`src/rtl/sd_regset_pkg.sv`:
```
// Shared types and constants for the SD host configuration register set.
package sd_regset_pkg;

  typedef enum logic {
    IDLE = 1'b0,
    ACK  = 1'b1
  } regset_state_e;

  localparam logic [31:0] REGSET_VERSION = 32'h0001_0000;

  // Bit i set = register index i rejects writes.
  localparam logic [63:0] RO_MASK = 64'h0000_0000_0000_0001;

  localparam int PORT_HOST = 0;
  localparam int PORT_CORE = 1;

endpackage

```
`src/rtl/sd_regset_arb.sv`:
```
// Two-port request arbiter with one-hot grant.
// REGSET_RR_ARB_EN selects round-robin; otherwise the host port has fixed priority.
module sd_regset_arb
  import sd_regset_pkg::*;
(
`ifdef REGSET_RR_ARB_EN
  input  logic       clk,
  input  logic       reset,
  input  logic       advance,
`endif
  input  logic [1:0] req,
  output logic [1:0] gnt
);

`ifdef REGSET_RR_ARB_EN
  logic ptr_q;
  logic ptr_d;

  // ptr_q names the port that wins a tie.
  always_comb begin
    gnt   = 2'b00;
    ptr_d = ptr_q;
    if (req == 2'b11) begin
      gnt[ptr_q] = 1'b1;
    end else begin
      gnt = req;
    end
    if (advance && (|gnt)) begin
      ptr_d = ~gnt[PORT_CORE];
    end
  end

  always_ff @(posedge clk) begin
    if (!reset) begin
      ptr_q <= 1'b0;
    end else begin
      ptr_q <= ptr_d;
    end
  end
`else
  always_comb begin
    gnt = 2'b00;
    if (req[PORT_HOST]) begin
      gnt[PORT_HOST] = 1'b1;
    end else if (req[PORT_CORE]) begin
      gnt[PORT_CORE] = 1'b1;
    end
  end
`endif

endmodule

```
`src/rtl/sd_register_set.sv`:
```
// Two-port 64x32 configuration register file with arbitrated two-cycle accesses.
// Optional round-robin arbitration via REGSET_RR_ARB_EN (fixed priority otherwise).
//
// state | meaning
// IDLE  | waiting for a request; arbitrates, performs the access, latches results
// ACK   | drives ack/err/data_out for the granted port, then returns to IDLE
module sd_register_set
  import sd_regset_pkg::*;
#(
  parameter int ADDR_W   = 8,
  parameter int DATA_W   = 32,
  parameter int NUM_REGS = 64
) (
  input  logic              clk,
  input  logic              reset,
  input  logic [1:0]        req,
  input  logic              wnr,
  input  logic [ADDR_W-1:0] address,
  input  logic [DATA_W-1:0] data_in,
  output logic [1:0]        ack,
  output logic [DATA_W-1:0] data_out,
  output logic              err
);

  localparam int IDX_W = ADDR_W - 2;

  regset_state_e state_q, state_d;
  logic [1:0]        ack_q, ack_d;
  logic              err_q, err_d;
  logic [DATA_W-1:0] data_out_q, data_out_d;
  logic [DATA_W-1:0] regs_q [NUM_REGS];
  logic [DATA_W-1:0] regs_d [NUM_REGS];

  logic [1:0]       gnt;
  logic [IDX_W-1:0] idx;
  logic             misaligned;
  logic             read_only;

  assign idx        = address[ADDR_W-1:2];
  assign misaligned = (address[1:0] != 2'b00);
  assign read_only  = RO_MASK[idx];

`ifdef REGSET_RR_ARB_EN
  logic advance;
  assign advance = (state_q == IDLE) && (|req);

  sd_regset_arb u_arb (
    .clk     (clk),
    .reset   (reset),
    .advance (advance),
    .req     (req),
    .gnt     (gnt)
  );
`else
  sd_regset_arb u_arb (
    .req (req),
    .gnt (gnt)
  );
`endif

  always_comb begin
    state_d    = state_q;
    ack_d      = 2'b00;
    err_d      = 1'b0;
    data_out_d = data_out_q;
    regs_d     = regs_q;
    case (state_q)
      IDLE: begin
        if (|req) begin
          state_d = ACK;
          ack_d   = gnt;
          if (misaligned || (wnr && read_only)) begin
            err_d      = 1'b1;
            data_out_d = '0;
          end else if (wnr) begin
            regs_d[idx] = data_in;
            data_out_d  = data_in;
          end else begin
            data_out_d = regs_q[idx];
          end
        end
      end
      ACK: begin
        state_d = IDLE;
      end
      default: begin
        state_d = IDLE;
      end
    endcase
  end

  always_ff @(posedge clk) begin
    if (!reset) begin
      state_q    <= IDLE;
      ack_q      <= 2'b00;
      err_q      <= 1'b0;
      data_out_q <= '0;
      for (int i = 0; i < NUM_REGS; i++) begin
        regs_q[i] <= (i == 0) ? DATA_W'(REGSET_VERSION) : '0;
      end
    end else begin
      state_q    <= state_d;
      ack_q      <= ack_d;
      err_q      <= err_d;
      data_out_q <= data_out_d;
      regs_q     <= regs_d;
    end
  end

  assign ack      = ack_q;
  assign err      = err_q;
  assign data_out = data_out_q;

endmodule

```
`config.mk`:
```
export PLATFORM = asap7
export DESIGN_NAME = sd_register_set
export DESIGN_NICKNAME = d
export VERILOG_FILES = /design/src/rtl/sd_regset_pkg.sv /design/src/rtl/sd_regset_arb.sv /design/src/rtl/sd_register_set.sv
export SDC_FILE = /design/constraint.sdc
export NUM_CORES = 2
export LEC_CHECK = 0
export BUFFER_PORTS_ARGS = -buffer_cell BUFx2_ASAP7_75t_R
export CAP_MARGIN = 20
export CORE_MARGIN = 1
export CORE_UTILIZATION = 60
export CORNER = TC
export CTS_CLUSTER_DIAMETER = 25
export CTS_CLUSTER_SIZE = 40
export DETAILED_ROUTE_END_ITERATION = 8
export GPL_ROUTABILITY_DRIVEN = 0
export PLACE_DENSITY = 0.85
export SYNTH_ARGS = -nofsm -noshare
export SYNTH_HDL_FRONTEND = slang
export SYNTH_SLANG_ARGS = --single-unit
```
`constraint.sdc`:
```
# times in ps, capacitances in fF
create_clock -name clk -period 580 [get_ports clk]
set_clock_uncertainty 5 [all_clocks]
set_input_delay 0 -clock clk [delete_from_list [all_inputs] [get_ports clk]]
set_output_delay 0 -clock clk [all_outputs]
set_load 0.5 [all_outputs]
```
# After elaboration in Yosys (flattened, before gate mapping)
# Memories as Yosys holds them, arrays and structs flattened.
# Cells that the tools add are included.
# totals
ff_bits	2084
input_bits	45
romBits	64
elab_cells	101
output_inout_bits	35
n_memories	1
# classes
bitwise_logic	5
n_lt_le_gt_ge	3
n_reduce_logical	9
muxes	14
# memory_table
memory	words	word_bits	rd	rd_ports_with_merged_regs	write_ports	line	text
(no name shown)	64	1	1	0	0	sd_register_set.sv:41	assign read_only = RO_MASK[idx];
# ops
op	count
2048-bit bitwise mux	1
32-bit binary-select mux with 6-bit select	1
32-bit demux with 6-bit select	1
32-bit 2-to-1 mux	5
7-bit >= comparator (second input constant)	1
6-bit by 7-bit < comparator with 1-bit output (second input constant)	1
7-bit by 1-bit < comparator with 1-bit output (second input constant)	1
6-bit NOT with 7-bit output	1
1-bit 2-to-1 mux	5
1-bit NOT	4
4-bit AND reduction	1
4-bit OR reduction	1
3-bit OR reduction	1
1-bit logical AND	2
1-bit one-hot mux with 2 select lines	1
2-bit AND reduction	1
2-bit nonzero test	1
2-bit OR reduction	1
1-bit logical OR	1

# Longest topological paths before layout
# logic_depth
depth_word	6
depth_mapped	10
mapped_depth_nobuf	6

# Cells and area by module
# From an unflattened synthesis, not the netlist that was laid out.
# hier_totals
hier_cells	10343
area_unflattened_um2	1422.644
# by_module_without_submodules
mod	seq_area_each_um2	n_inst	cells_per_inst	area_each_um2
sd_register_set	598.363	1	10340	1422.366
sd_regset_arb	0.000	1	3	0.277

# Least setup slack after synthesis
# Ideal clock, no wire load.
# synth_timing
kind	register to register
start	register state_q
end	register regs_q[1194] (netlist name)
setup_slack_ps	248.4
t_arrival_ps	306.5
path_stages_with_launch	11
required_time_ps	554.9
path_buffers	4
setup_ps	20.1
synth_period_minus_slack_ps	331.6
path_cell_list	DFFHQNx1 OA21x2 BUFx6f AND3x1 AND3x1 BUFx3 NAND2x1 BUFx3 BUFx3 NAND2x1 OA211x2
# synth_between
elab_chain_cells	2
# synth_lines
item	line	text
from (decl)	sd_register_set.sv:27	regset_state_e state_q, state_d;
from (signal assigned)	sd_register_set.sv:102	state_q <= state_d;
1-bit NOT (no line)	-	
4-bit AND reduction (no line)	-	
to (signal, indexed assignment)	sd_register_set.sv:99	regs_q[i] <= (i == 0) ? DATA_W'(REGSET_VERSION) : '0;
to (signal assigned)	sd_register_set.sv:106	regs_q <= regs_d;
to (decl)	sd_register_set.sv:31	logic [DATA_W-1:0] regs_q [NUM_REGS];
# No other way between the ends.
# A chain may end at the register's enable or synchronous reset.

# Worst setup path in the final report
# layout_timing
start	register state_q
end	register regs_q[417] (netlist name)
# The elaborated chain is that of the path after synthesis.

==> flow_summary.toml <==
[yosys]
yosysTopAreaCell = "DFFHQNx1"
yosys-top-cells-area = "DFFHQNx1 (43%), OA211x2 (18%), NAND2x1 (13%), BUFx2 (5.6%), OAI22x1 (3.2%)"
ys.flop_type = "DFFHQNx1"
synth_fp_nets = 10220
synth_top_area_share_pct = 42.51
synth_cell_types = 46
synthArstFlopShare_pct = 0
yosysSeqAreaShare_pct = 42.51
yosysWarnings = 1
syn_area_per_cell_um2 = 0.1384
synth_seq_cells = 2052
syn-cell-area_um2 = 1408
syn_inst = 10175

[placed_design]
io_buffer_count = 79
dp_hpwl_um = 22750
dpl.cell_count = 9738
dp_slack_ps = 129.5

[grt]
grt_pass1_vias = 88918
grt_remaining_overflow = 0
track_usage_pct = 17.61
grt_max_degree = 185
grt_pass1_wl_um = 55950

[timing]
clock.fmax_mhz = 2100
post-route-period-util_pct = 82.10
fin_tns_setup_ps = 0
fin_ws_ps = 103.8
worst_pin_slew_ps = 348.7
drv_slew = 87
finalCriticalPeriod_ps = 476.2
final_hold_viol_count = 0
rsz0062_at_grt = "no"
setup_viol = 0
relSlewSlack_pct = -8.970

[power_and_ir_drop]
peakVddDrop_mv = 7.115
powerDensity_nw_per_um2 = 5020
total_power_mw = 7.020
p_leak_nw = 1349

[setup_path]
crit_slowest_cell = "OR4x1"
cp.required_ps = 662
worst-path-buf-inv = 3
worstSetupStartpoint = "state_q$_SDFF_PP0_"
crit_family = "simple AND/OR/NAND/NOR gates"
path_cells = "OA21x2 > INVx1 > OR4x1 > BUFx3 > OR3x1 > BUFx6f > NAND2x1 > OA211x2"
cp-end-kind = "register"
crit_cells = 8
cp-start-kind = "register"
critPathMaxFanout = 62
cpPeakStageDelay_ps = 94
path_class = "register to register"
reg2reg_depth = 8
critPathArrivalTime_ps = 559
r2r-start = "state_q$_SDFF_PP0_"

[status]
outcome = "finished, violations left"
violations = "slew limit"

[routing]
drt-total-wl_um = 39320
maxUsedRoutingLayer = "M7"
drt.antenna.violating_nets = 0
wl_per_cell_um = 3.951
m3WireLength_um = 18660
wl_m4_um = 7821
via_per_inst = 10.51
drt-m2-wl_um = 11130
drt_pre_antenna_iters = 8
drc = 0
drtIter0Drc = 3784
routed-via-count = 104548

[hold_path]
hold_class = "primary input to register"
min-delay-start = "data_in[16]"
hold_depth = 5

[clock_network]
cts-root-buf = "BUFx16f"
h-tree-depth = 2
cts.sink_count = 2052
cts.reportedPaths.clkPinSlew_ps = 30
clk_latency_ps = 113
cts_tree = "done"
cts.path.max_buffers = 3
postCtsSetupBuffers = 0
numCtsBuffers = 57

[die]
die_h_um = 50.44
io_pins = 80
dieArea_um2 = 2544
start_util_pct = 60.20
die_w_um = 50.44
rows = 179
core-area_um2 = 2338

[layout]
drive_above_1_share_pct = 36.40
n_antenna_cell = 0
fin_nets = 9546
layout.cells.non_filler = 9951
area_growth_pct = -0.6588

[job]
cap_violations = 0
## sequential cells by signal, summed over array words and instances, names as in the netlist
| signal | flops |
|---|---|
| ack | 2 |
| data_out | 32 |
| err | 1 |
| regs_q | 2016 |
| state_q | 1 |
## path summary, 6_finish.rpt
check | slack, ps | endpoint
setup reg to reg | 104 | regs_q[417]$_SDFFE_PN0P_
hold reg to reg | 67 | ack[0]$_SDFF_PP0_
setup / recovery | 104 | regs_q[417]$_SDFFE_PN0P_
hold / removal | 6 | regs_q[1488]$_SDFFE_PN0P_
## tightest hold or removal path, stage by stage
cell and delay, ps:
BUFx2 15, BUFx2 17, BUFx2 30, BUFx3 40
OA211x2 36
## layout make-up
cell class | instances | area [µm²]
Tap cell | 448 | 13.06
Clock inverter | 3 | 1.254
Fill cell | 10356 | 940.0
Clock buffer | 58 | 24.79
Timing Repair Buffer | 538 | 50.04
Multi-Input combinational cell | 6479 | 694.4
Inverter | 373 | 16.52
Sequential cell | 2052 | 598.4
## routing by layer
layer	track usage, %	vias to the layer above
M5	4.439	51
M7	0.2424	-
M6	0.009614	8
M4	7.568	969
M1	-	35161
M3	35.34	11702
M2	38.79	56657
## cell families (layout without fill, tap and decap cells)
logic type / after synthesis / after routing / synth area share, %
buffers and inverters: 1644 / 972 / 8.165
AO/OA/AOI/OAI: 3611 / 3611 / 31.09
flip-flops: 2052 / 2052 / 42.51
AND/OR/NAND/NOR: 2868 / 2868 / 18.24
## report_power, final
part | switching, mW | internal, mW | total (mW) | leakage (nW)
clock network | 1.31 | 0.989 | 2.30 | 41.8
registers | 0.00695 | 4.17 | 4.18 | 449
logic | 0.395 | 0.152 | 0.548 | 858
total | 1.71 | 5.31 | 7.02 | 1350
## metrics by stage
stage / hold slack [ps] / utilization [%] / cell area, µm²
2_1_floorplan: -2.448 / - / 1408
3_3_place_gp: 16.44 / 58.20 / 1361
3_5_place_dp: 17.29 / 58.20 / 1361
4_1_cts: 0.2656 / 59.78 / 1398
5_1_grt: 3.955 / 59.80 / 1398
6_report: 6.367 / 59.80 / 1398
## timing repair
action / CTS / global route
endpoints found under the hold margin: 1127 / 0
hold buffers: 151 / 0
gates resized for setup: 0 / 0
## cell usage in the layout (no fill, tap or decap), types with 91 or more instances in the layout
cell type and instances:
INVx1 370, AO21x1 427, NAND2x1 2032, AND2x2 184, OA211x2 2204, DFFHQNx1 2052, OR3x1 236, BUFx3 227
OA31x2 91, OR4x1 133, OAI22x1 306, OA21x2 125, NOR2x1 99, OA22x2 117, BUFx2 226
## cells in the mapped netlist (6+ instances only)
master	number
AND2x2	184
AND3x1	42
AND4x1	50
AO211x2	9
AO21x1	427
AO221x1	89
AO222x2	14
AO22x1	8
AO31x2	8
AO32x1	62
AO33x2	26
AOI211x1	9
AOI21x1	43
AOI221x1	6
BUFx2	1081
BUFx3	134
BUFx6f	48
DFFHQNx1	2052
INVx1	371
NAND2x1	2032
NAND2x2	21
NAND3x1	9
NOR2x1	99
OA211x2	2204
OA21x2	125
OA222x2	20
OA22x2	117
OA31x2	91
OAI21x1	38
OAI22x1	306
OR2x2	24
OR3x1	236
OR4x1	133
OR5x1	26
Power figures use the tool's default switching activity.
